===== config.mk =====
export PLATFORM = asap7
export DESIGN_NAME = sn_uart_host_master
export DESIGN_NICKNAME = d
export VERILOG_FILES = /design/src/rtl/sn_host_pkg.sv /design/src/rtl/sn_uart_byte_tx.sv /design/src/rtl/sn_uart_host_master.sv
export SDC_FILE = /design/constraint.sdc
export NUM_CORES = 1
export LEC_CHECK = 0
export ABC_CLOCK_PERIOD_IN_PS = 290
export BUFFER_PORTS_ARGS = -buffer_cell BUFx2_ASAP7_75t_R
export CORE_MARGIN = 1
export CORE_UTILIZATION = 30
export CORNER = BC
export DETAILED_ROUTE_END_ITERATION = 7
export GPL_TIMING_DRIVEN = 0
export PLACE_DENSITY = 0.56
export SYNTH_ARGS = -nofsm -noshare
export SYNTH_HDL_FRONTEND = slang
export SYNTH_SLANG_ARGS = --single-unit

===== constraint.sdc =====
# times in ps, capacitances in fF
create_clock -name clk -period 290 [get_ports clk]
set_input_delay 29 -clock clk [delete_from_list [all_inputs] [get_ports clk]]
set_output_delay 29 -clock clk [all_outputs]
set_load 3 [all_outputs]

===== src/rtl/sn_host_pkg.sv =====
// sn_host_pkg: shared types and widths for the UART register-protocol host master.
package sn_host_pkg;
    localparam int SN_PROT_ADDR_BW = 7;
    localparam int SN_PROT_DATA_BW = 8;
    typedef enum logic [2:0] {IDLE, TX_HDR, TX_DAT, RX_WAIT, RX_BYTE, DONE} sn_host_state_e;
    typedef struct packed {
        logic                       r0w1;
        logic [SN_PROT_ADDR_BW-1:0] addr;
        logic [SN_PROT_DATA_BW-1:0] wdata;
    } sn_host_cmd_t;
endpackage


===== src/rtl/sn_uart_byte_tx.sv =====
// sn_uart_byte_tx: serialises one byte as start, 8 data bits LSB first, then stop bits.
// done is high during the final cycle of the frame so a new load can follow with no gap.
module sn_uart_byte_tx #(
    parameter int P_CLKS_PER_BIT = 10,
    parameter int P_BITS_PER_PKT = 10
) (
    input  logic       clk,
    input  logic       rst,
    input  logic       load,
    input  logic [7:0] byte_in,
    output logic       done,
    output logic       uart_tx
);
    localparam int CW = $clog2(P_CLKS_PER_BIT + 1);
    localparam int BW = $clog2(P_BITS_PER_PKT + 1);
    localparam logic [CW-1:0] CLK_LAST = CW'(P_CLKS_PER_BIT - 1);
    localparam logic [BW-1:0] BIT_LAST = BW'(P_BITS_PER_PKT - 1);
    logic [P_BITS_PER_PKT-1:0] frame, sh_q, sh_d;
    logic [CW-1:0] ccnt_q, ccnt_d;
    logic [BW-1:0] bcnt_q, bcnt_d;
    logic active_q, active_d, tx_q, tx_d, bit_end;
    assign frame   = {{(P_BITS_PER_PKT - 9){1'b1}}, byte_in, 1'b0};
    assign bit_end = active_q && ccnt_q == CLK_LAST;
    assign done    = bit_end && bcnt_q == BIT_LAST;
    assign uart_tx = tx_q;
    always_comb begin
        active_d = load || (active_q && !done);
        ccnt_d   = (load || bit_end || !active_q) ? '0 : ccnt_q + CW'(1);
        bcnt_d   = load ? '0 : bit_end ? bcnt_q + BW'(1) : bcnt_q;
        sh_d     = load ? {1'b1, frame[P_BITS_PER_PKT-1:1]} : bit_end ? {1'b1, sh_q[P_BITS_PER_PKT-1:1]} : sh_q;
        tx_d     = load ? 1'b0 : bit_end ? sh_q[0] : tx_q;
    end
    always_ff @(posedge clk or posedge rst) begin
        if (rst) begin
            active_q <= 1'b0;
            ccnt_q   <= '0;
            bcnt_q   <= '0;
            sh_q     <= '1;
            tx_q     <= 1'b1;
        end else begin
            active_q <= active_d;
            ccnt_q   <= ccnt_d;
            bcnt_q   <= bcnt_d;
            sh_q     <= sh_d;
            tx_q     <= tx_d;
        end
    end
endmodule


===== src/rtl/sn_uart_host_master.sv =====
// sn_uart_host_master: host-side initiator of the UART register protocol (write: header+data, read: header then 1-byte reply).
// Define SN_HOST_CMD_FIFO_EN to place a command FIFO between the cmd port and the FSM.
module sn_uart_host_master
    import sn_host_pkg::*;
#(
    parameter int P_CLKS_PER_BIT = 10,
    parameter int P_BITS_PER_PKT = 10,
    parameter int P_RESP_TIMEOUT = 200,
    parameter int P_FIFO_DEPTH   = 4
) (
    input  logic                       clk,
    input  logic                       rst,
    input  logic                       cmd_valid,
    output logic                       cmd_ready,
    input  logic                       cmd_r0w1,
    input  logic [SN_PROT_ADDR_BW-1:0] cmd_addr,
    input  logic [SN_PROT_DATA_BW-1:0] cmd_wdata,
    output logic                       rsp_valid,
    output logic [SN_PROT_DATA_BW-1:0] rsp_rdata,
    output logic                       rsp_err,
    output logic                       uart_tx,
    input  logic                       uart_rx,
    output logic                       busy
);
    localparam int CW = $clog2(P_CLKS_PER_BIT + 1);
    localparam int TW = $clog2(P_RESP_TIMEOUT + 1);
    localparam logic [CW-1:0] CLK_MID  = CW'(P_CLKS_PER_BIT / 2);
    localparam logic [CW-1:0] CLK_LAST = CW'(P_CLKS_PER_BIT - 1);
    localparam logic [TW-1:0] TO_LAST  = TW'(P_RESP_TIMEOUT - 1);
    sn_host_state_e state_q, state_d;
    sn_host_cmd_t cmd_q, cmd_d, src;
    logic [CW-1:0] rcnt_q, rcnt_d;
    logic [3:0] rbit_q, rbit_d;
    logic [TW-1:0] tcnt_q, tcnt_d;
    logic [7:0] rsh_q, rsh_d, rsp_rdata_q, rsp_rdata_d, tx_byte;
    logic [2:0] rx_q;
    logic rsp_valid_q, rsp_valid_d, rsp_err_q, rsp_err_d, ready_q, ready_d;
    logic rx_sync, fall, avail, take, finish, load, tx_done;
    assign rx_sync = rx_q[1];
    assign fall    = rx_q[2] & ~rx_q[1];
    assign finish  = (state_q == TX_DAT && tx_done) ||
                     (state_q == RX_WAIT && !fall && tcnt_q == TO_LAST) ||
                     (state_q == RX_BYTE && rcnt_q == CLK_MID && rbit_q == 4'd9);
    assign take    = avail && (state_q == IDLE || finish);
    assign load    = take || (state_q == TX_HDR && tx_done && cmd_q.r0w1);
    assign tx_byte = take ? {src.r0w1, src.addr} : cmd_q.wdata;
`ifdef SN_HOST_CMD_FIFO_EN
    // The head entry stays queued while it executes, so it counts towards full.
    localparam int AW = $clog2(P_FIFO_DEPTH);
    sn_host_cmd_t mem_q [P_FIFO_DEPTH];
    logic [AW-1:0] rd_q, wr_q;
    logic [AW:0] cnt_q, cnt_d;
    logic push;
    assign push    = cmd_valid & ready_q;
    assign avail   = (state_q == IDLE) ? cnt_q != '0 : cnt_q > (AW + 1)'(1);
    assign src     = mem_q[(state_q == IDLE) ? rd_q : rd_q + AW'(1)];
    assign cnt_d   = cnt_q + (AW + 1)'(push) - (AW + 1)'(finish);
    assign ready_d = cnt_d != (AW + 1)'(P_FIFO_DEPTH);
    assign busy    = state_q != IDLE || cnt_q != '0;
    always_ff @(posedge clk) begin
        if (push) mem_q[wr_q] <= {cmd_r0w1, cmd_addr, cmd_wdata};
    end
    always_ff @(posedge clk or posedge rst) begin
        if (rst) begin
            rd_q  <= '0;
            wr_q  <= '0;
            cnt_q <= '0;
        end else begin
            rd_q  <= finish ? rd_q + AW'(1) : rd_q;
            wr_q  <= push ? wr_q + AW'(1) : wr_q;
            cnt_q <= cnt_d;
        end
    end
`else
    assign avail   = state_q == IDLE && cmd_valid && ready_q;
    assign src     = {cmd_r0w1, cmd_addr, cmd_wdata};
    assign ready_d = state_d == IDLE;
    assign busy    = state_q != IDLE;
`endif
    always_comb begin
        state_d = state_q;
        cmd_d   = cmd_q;
        rcnt_d  = rcnt_q;
        rbit_d  = rbit_q;
        tcnt_d  = tcnt_q;
        rsh_d   = rsh_q;
        case (state_q)
            TX_HDR: begin
                state_d = tx_done ? (cmd_q.r0w1 ? TX_DAT : RX_WAIT) : TX_HDR;
                tcnt_d  = '0;
            end
            RX_WAIT: begin
                state_d = fall ? RX_BYTE : RX_WAIT;
                rcnt_d  = '0;
                rbit_d  = '0;
                tcnt_d  = fall ? tcnt_q : tcnt_q + TW'(1);
            end
            RX_BYTE: begin
                rcnt_d  = (rcnt_q == CLK_LAST) ? '0 : rcnt_q + CW'(1);
                rbit_d  = (rcnt_q == CLK_LAST) ? rbit_q + 4'd1 : rbit_q;
                // A start bit that is high again at mid-bit was only a glitch.
                state_d = (rcnt_q == CLK_MID && rbit_q == 4'd0 && rx_sync) ? RX_WAIT : RX_BYTE;
                rsh_d   = (rcnt_q == CLK_MID && rbit_q != 4'd0) ? {rx_sync, rsh_q[7:1]} : rsh_q;
            end
            DONE:    state_d = IDLE;
            default: state_d = state_q;
        endcase
        state_d     = take ? TX_HDR : finish ? DONE : state_d;
        cmd_d       = take ? src : cmd_d;
        rsp_valid_d = finish;
        rsp_err_d   = finish ? (state_q == RX_WAIT || (state_q == RX_BYTE && !rx_sync)) : rsp_err_q;
        rsp_rdata_d = finish ? ((state_q == RX_BYTE && rx_sync) ? rsh_q : 8'h00) : rsp_rdata_q;
    end
    always_ff @(posedge clk or posedge rst) begin
        if (rst) begin
            state_q     <= IDLE;
            cmd_q       <= '0;
            rcnt_q      <= '0;
            rbit_q      <= '0;
            tcnt_q      <= '0;
            rsh_q       <= '0;
            rx_q        <= '1;
            ready_q     <= 1'b0;
            rsp_valid_q <= 1'b0;
            rsp_err_q   <= 1'b0;
            rsp_rdata_q <= '0;
        end else begin
            state_q     <= state_d;
            cmd_q       <= cmd_d;
            rcnt_q      <= rcnt_d;
            rbit_q      <= rbit_d;
            tcnt_q      <= tcnt_d;
            rsh_q       <= rsh_d;
            rx_q        <= {rx_q[1:0], uart_rx};
            ready_q     <= ready_d;
            rsp_valid_q <= rsp_valid_d;
            rsp_err_q   <= rsp_err_d;
            rsp_rdata_q <= rsp_rdata_d;
        end
    end
    assign cmd_ready = ready_q;
    assign rsp_valid = rsp_valid_q;
    assign rsp_err   = rsp_err_q;
    assign rsp_rdata = rsp_rdata_q;
    sn_uart_byte_tx #(
        .P_CLKS_PER_BIT(P_CLKS_PER_BIT),
        .P_BITS_PER_PKT(P_BITS_PER_PKT)
    ) u_tx (
        .clk(clk),
        .rst(rst),
        .load(load),
        .byte_in(tx_byte),
        .done(tx_done),
        .uart_tx(uart_tx)
    );
endmodule


# Word level (Yosys, flattened, before mapping)
# Index checks and enable logic that the tools add are counted.
# totals
reg_bits	70
input_bits	20
wordCells	100
# classes
bitwise	2
addsub	5
reduce_logical	41
eq_ne	13
mux	22
# ops
cell	n
$mux W8	3
$mux W10	2
$mux W4	5
$logic_and A1 B1 Y1	18
$add A4 B1 Y4 const B	4
$eq A4 B4 Y1 const B	4
$pmux W4 S2	2
$pmux W8 S2	1
$mux W3	4
$pmux W3 S4	1
$add A8 B1 Y8 const B	1
$eq A8 B8 Y1 const B	1
$logic_or A1 B1 Y1	8
$eq A3 B2 Y1 const B	2
$eq A3 B3 Y1 const B	2
$logic_not A3 Y1	2
$reduce_and A2 Y1	3
$reduce_bool A2 Y1	3
$eq A4 B3 Y1 const B	1
$logic_not A1 Y1	4
$logic_not A4 Y1	1
$reduce_bool A4 Y1	1
$eq A3 B1 Y1 const B	1
$mux W1	3
other kinds (6)	6

# Longest topological paths before layout
# logic_depth
word_depth	13
ltp_mapped	8
depth_no_buf	5

# Hierarchy
# From an unflattened synthesis, not the netlist that was laid out.
# hier_totals
cells_unflattened	349
hier_area_um2	52.255
# by_module_without_submodules
mod	cells_each	seq_area_each_um2	n_inst	area_each_um2
sn_uart_host_master	263	18.954	1	38.608
sn_uart_byte_tx	86	6.823	1	13.647

# Worst setup path after synthesis
# No wires, ideal clock.
# synth_timing
kind	reg-to-reg
startpoint	register state_q[2]
endpoint	register rbit_q[3]
period_less_slack_ps	203.9
setup_time_ps	14.6
stages_incl_launch_ff	6
path_buffers	1
slack_ps	86.1
t_required_ps	275.4
t_arrival_ps	189.3
cell_sequence	DFFASRHQNx1 -> BUFx3 -> OR4x1 -> OR5x1 -> XOR2x2 -> AND2x4
# synth_between
elab_chain_cells	3
elab_cells_between_ends	6
# synth_lines
item	line	source
start: declaration	sn_uart_host_master.sv:30	sn_host_state_e state_q, state_d;
start signal: assignment	sn_uart_host_master.sv:128	state_q <= state_d;
$eq A3 B3 Y1 / $eq A3 B2 Y1 (equally long branches)	sn_uart_host_master.sv:87	case (state_q)
$ne A2 B1 Y1 (no line) / $reduce_bool A2 Y1 (equally long branches)	n/a	
$reduce_and A2 Y1 (no line)	n/a	
end signal: assignment	sn_uart_host_master.sv:131	rbit_q <= rbit_d;
end: declaration	sn_uart_host_master.sv:33	logic [3:0] rbit_q, rbit_d;
# Several ways; a longest one is shown, not always the timed one.
# A chain may end at the register's enable or synchronous reset.

# Worst setup path in the final report
# Ends and elaborated chain as after synthesis.

==> out/summary.txt <==
OUTCOME
-----------------------------------------------------------------------------------------
Outcome ....................................................................    completed

STA
-----------------------------------------------------------------------------------------
Clock tree skew after final layout .........................................     3.059 ps
Accumulated negative setup slack ...........................................         0 ps
Worst slew slack as a fraction of its limit ................................       63.71%
Timing-limited maximum frequency ...........................................     4574 MHz
Max-slew violation total from the final report .............................            0
Hold Violations, Final .....................................................            0
Final critical path time including I/O delays and setup ....................     218.6 ps
Final critical-path setup slack ............................................     71.35 ps
Unrepaired setup endpoints after global routing ............................        false
Slew at the pin with the worst max-slew slack ..............................     116.1 ps
Final clock period utilization by the worst path ...........................       75.39%
Count of final setup violators .............................................            0

SYNTHESIS
-----------------------------------------------------------------------------------------
Synthesized instance count .................................................          350
Top_reg_cell synth ......................................................... DFFASRHQNx1_ASAP7_75t_R
Syn Std Cell Area ..........................................................    52.62 µm²
FF+latch count, synth ......................................................           68
Leading post-synthesis cells by cell area .................................. DFFASRHQNx1_ASAP7_75t_R (49%), OA21x2_ASAP7_75t_R (5.6%), OAI21x1_ASAP7_75t_R (5.5%)
Proportion of register bits with asynchronous set or reset after synthesis .       100.0%
Most instantiated library cell after synthesis ............................. DFFASRHQNx1_ASAP7_75t_R
Average instance area after synthesis ......................................   0.1503 µm²
Dominant cell type by area after synthesis ................................. DFFASRHQNx1_ASAP7_75t_R
Number of synthesis warnings ...............................................            1
Share of synthesized area occupied by flip-flops and latches ...............       48.99%
Area share of the largest cell type after synthesis ........................       48.99%
Count of unique library cells instantiated by Yosys ........................           35
Synth top cells by count ................................................... DFFASRHQNx1_ASAP7_75t_R (68), INVx1_ASAP7_75t_R (37), OA21x2_ASAP7_75t_R (29)

WORST SETUP PATH
-----------------------------------------------------------------------------------------
Top fanout value on the critical path ......................................           10
Critical path arrival ......................................................       253 ps
Data required, critical path ...............................................       324 ps
Slowest Stage Delay on Critical Path .......................................        56 ps
CP top delay family ........................................................ simple AND/OR/NAND/NOR gates
Endpoint kind of the worst setup timing path ...............................     register
Cell chain of the critical path ............................................ BUFx3, OR4x1, OR5x1, XOR2x2, AND2x4
CP Buf/Inv Count ...........................................................            1
Setup crit start kind ......................................................     register
Critical Path Slowest Stage Cell ........................................... DFFASRHQNx1_ASAP7_75t_R
Crit Path Category .........................................................   reg -> reg
Reg2reg setup slack ........................................................        71 ps

DIE
-----------------------------------------------------------------------------------------
Full die area ..............................................................    232.3 µm²
Number of I/O pins .........................................................           33
Site Rows ..................................................................           48
Height of the die ..........................................................     15.24 µm
Effective utilization at floorplan .........................................       30.81%
Core Area ..................................................................    170.8 µm²
Die Wd .....................................................................     15.24 µm

PLACED DESIGN
-----------------------------------------------------------------------------------------
I/O Buffers ................................................................           32
Final weighted congestion of routability-driven global placement ...........       0.5405
Area post-placement ........................................................    61.02 µm²
Place WS ...................................................................     76.14 ps
Estimated wirelength of the detail-placed design ...........................     687.7 µm

HOLD PATH
-----------------------------------------------------------------------------------------
Class of the tightest hold or removal check ................................  in -> async

DRT
-----------------------------------------------------------------------------------------
Total wire length ..........................................................       962 µm
Antenna Nets Post-Route ....................................................            0
Routed length on M4 ........................................................        67 µm
Average wire per cell in the routed design .................................     1.676 µm
Wire length on M3 ..........................................................       487 µm
Number of optimization iterations in the first detailed-route pass .........            3
Via total after detailed routing ...........................................         3512
Detail-routed via count per cell ...........................................        6.118
Routed length on M2 ........................................................       391 µm
Drc violations .............................................................            0
Number of DRC markers in iteration 0 .......................................           76

POWER AND IR DROP
-----------------------------------------------------------------------------------------
Proportion of power drawn by flip-flops and latches ........................        42.6%
Cell Int Power .............................................................    0.4057 mW
Max IR drop VDD ............................................................     2.281 mV
Cell area power density ....................................................  8794 mW/mm²
Static leakage .............................................................     34.16 nW
Combinational power share ..................................................         7.4%
Clock Power Share ..........................................................        50.1%
Net Sw Frac ................................................................       27.70%
Switching power summed over all nets .......................................    0.1555 mW

CELLS AND AREA
-----------------------------------------------------------------------------------------
Share of final-layout standard cells stronger than drive strength 1 ........       32.64%
Number of nets at the end of the flow ......................................          493
Layout Cell Area excl Fill .................................................    63.82 µm²
Number of antenna cells inserted ...........................................            0
Layout-stage area growth over the synthesis result .........................       21.28%

FLOW RUN
-----------------------------------------------------------------------------------------
Number of max-cap violations ...............................................            0

GRT
-----------------------------------------------------------------------------------------
Aggregate global-route resource usage ......................................       5.354%
Via count of the first global-routing pass .................................         3375
First-pass GRT wire length .................................................     1.586 mm
Remaining global-route overflow ............................................            0
Maximum number of pins on one net before global-route repair ...............           40

CLOCK TREE
-----------------------------------------------------------------------------------------
H-tree levels ..............................................................            3
Buffer depth of the longest clock path .....................................            2
Later-pin clock latency in the skew report .................................        47 ps
Clock root buffer .......................................................... BUFx4_ASAP7_75t_R
CTS buffer count ...........................................................            9
Clock slew at reported path FFs ............................................        18 ps
CTS tree ...................................................................         done
Number of post-CTS setup repair buffers ....................................            0
# clock sinks ..............................................................           68

-- layer usage --
metal / share of wire (%) / track usage (%)
M2: 41 / 11.46
M6: 0 / 0
M5: 1.6 / 1.358
M4: 7.0 / 2.422
M3: 51 / 10.89
M7: 0 / 0
-- stage by stage --
step,std cells,hold slack (ps),power (mW),utilization [%]
floorplan,417,19.03,0.2729,-
global placement,545,30.18,0.2818,35.54
detailed placement,546,30.21,0.2833,35.73
CTS,573,1.157,0.5661,37.33
global route,574,0.9937,0.5804,37.37
finish,574,2.151,0.5612,37.37
-- layout make-up --
type / count / area [µm²]
Multi-Input combinational cell: 223 / 23.02
Tap cell: 96 / 2.799
Tie cell: 68 / 2.974
Clock buffer: 14 / 1.750
Fill cell: 851 / 106.9
Sequential cell: 68 / 25.78
Clock inverter: 2 / 0.1750
Inverter: 39 / 1.750
Buffer: 19 / 2.041
Timing Repair Buffer: 45 / 3.528
-- worst paths after layout --
check	start	to	cells past startpoint
hold reg to reg	rx_q[0]	rx_q[1]	1
min in group clk	cmd_wdata[1]	cmd_q[1]	3
setup / recovery	state_q[2]	rbit_q[3]	5
setup reg to reg	state_q[2]	rbit_q[3]	5
hold / removal	rst	cmd_q[1]	2
max in group asynchronous	rst	rx_q[2]	3
-- worst register-to-register path, delay by kind of cell, from the launching register on --
kind	cells	stage delay [ps]
xor+xnor	1	28
buf+inv	1	29
flops	1	56
simple gates	3	94
-- cell families (layout without fill, tap and decap cells) --
group | after synthesis | in the layout | synth area share, %
AND/OR/NAND/NOR | 135 | 135 | 24.44
AO/OA/AOI/OAI | 81 | 81 | 17.18
flip-flops | 68 | 68 | 48.99
buffers and inverters | 58 | 119 | 7.177
XOR/XNOR | 7 | 7 | 2.134
other | 1 | 68 | 0.08313
-- flip-flops by register name, indices dropped and copies added (netlist names), 3 cells and up --
name	count
u_tx.bcnt_q	4
rsh_q	8
rsp_rdata	8
rcnt_q	4
tcnt_q	8
u_tx.ccnt_q	4
u_tx.sh_q	8
rbit_q	4
state_q	3
cmd_q	9
rx_q	3
-- power groups by stage --
stage,logic (mW),clock network [mW],registers [mW]
after global placement,0.0357,0,0.246
after floorplan,0.0273,0,0.246
after detailed placement,0.0379,0,0.245
final,0.0414,0.281,0.239
after global routing,0.0445,0.297,0.239
after CTS,0.0411,0.286,0.239
-- what timing repair did --
| action | 4_1_cts | 5_1_grt |
|---|---|---|
| hold endpoints to repair | 10 | 1 |
| hold buffers | 11 | 1 |
| gates resized for setup | 0 | 0 |
-- placed cells by master, fill, tap and decap left out, types with 3 or more instances in the layout --
master	instances
XOR2x2_ASAP7_75t_R	5
OA21x2_ASAP7_75t_R	29
OAI21x1_ASAP7_75t_R	25
OR4x1_ASAP7_75t_R	18
BUFx4_ASAP7_75t_R	9
AO21x1_ASAP7_75t_R	9
TIEHIx1_ASAP7_75t_R	68
AND4x1_ASAP7_75t_R	8
AND5x1_ASAP7_75t_R	5
DFFASRHQNx1_ASAP7_75t_R	68
OA211x2_ASAP7_75t_R	3
BUFx3_ASAP7_75t_R	7
NOR2x1_ASAP7_75t_R	5
OR3x1_ASAP7_75t_R	22
BUFx6f_ASAP7_75t_R	5
AND3x1_ASAP7_75t_R	15
INVx2_ASAP7_75t_R	3
BUFx2_ASAP7_75t_R	51
AND2x2_ASAP7_75t_R	28
NAND2x1_ASAP7_75t_R	24
OR5x1_ASAP7_75t_R	4
AOI21x1_ASAP7_75t_R	9
INVx1_ASAP7_75t_R	36
BUFx8_ASAP7_75t_R	3
(Power assumes the default switching activity.)
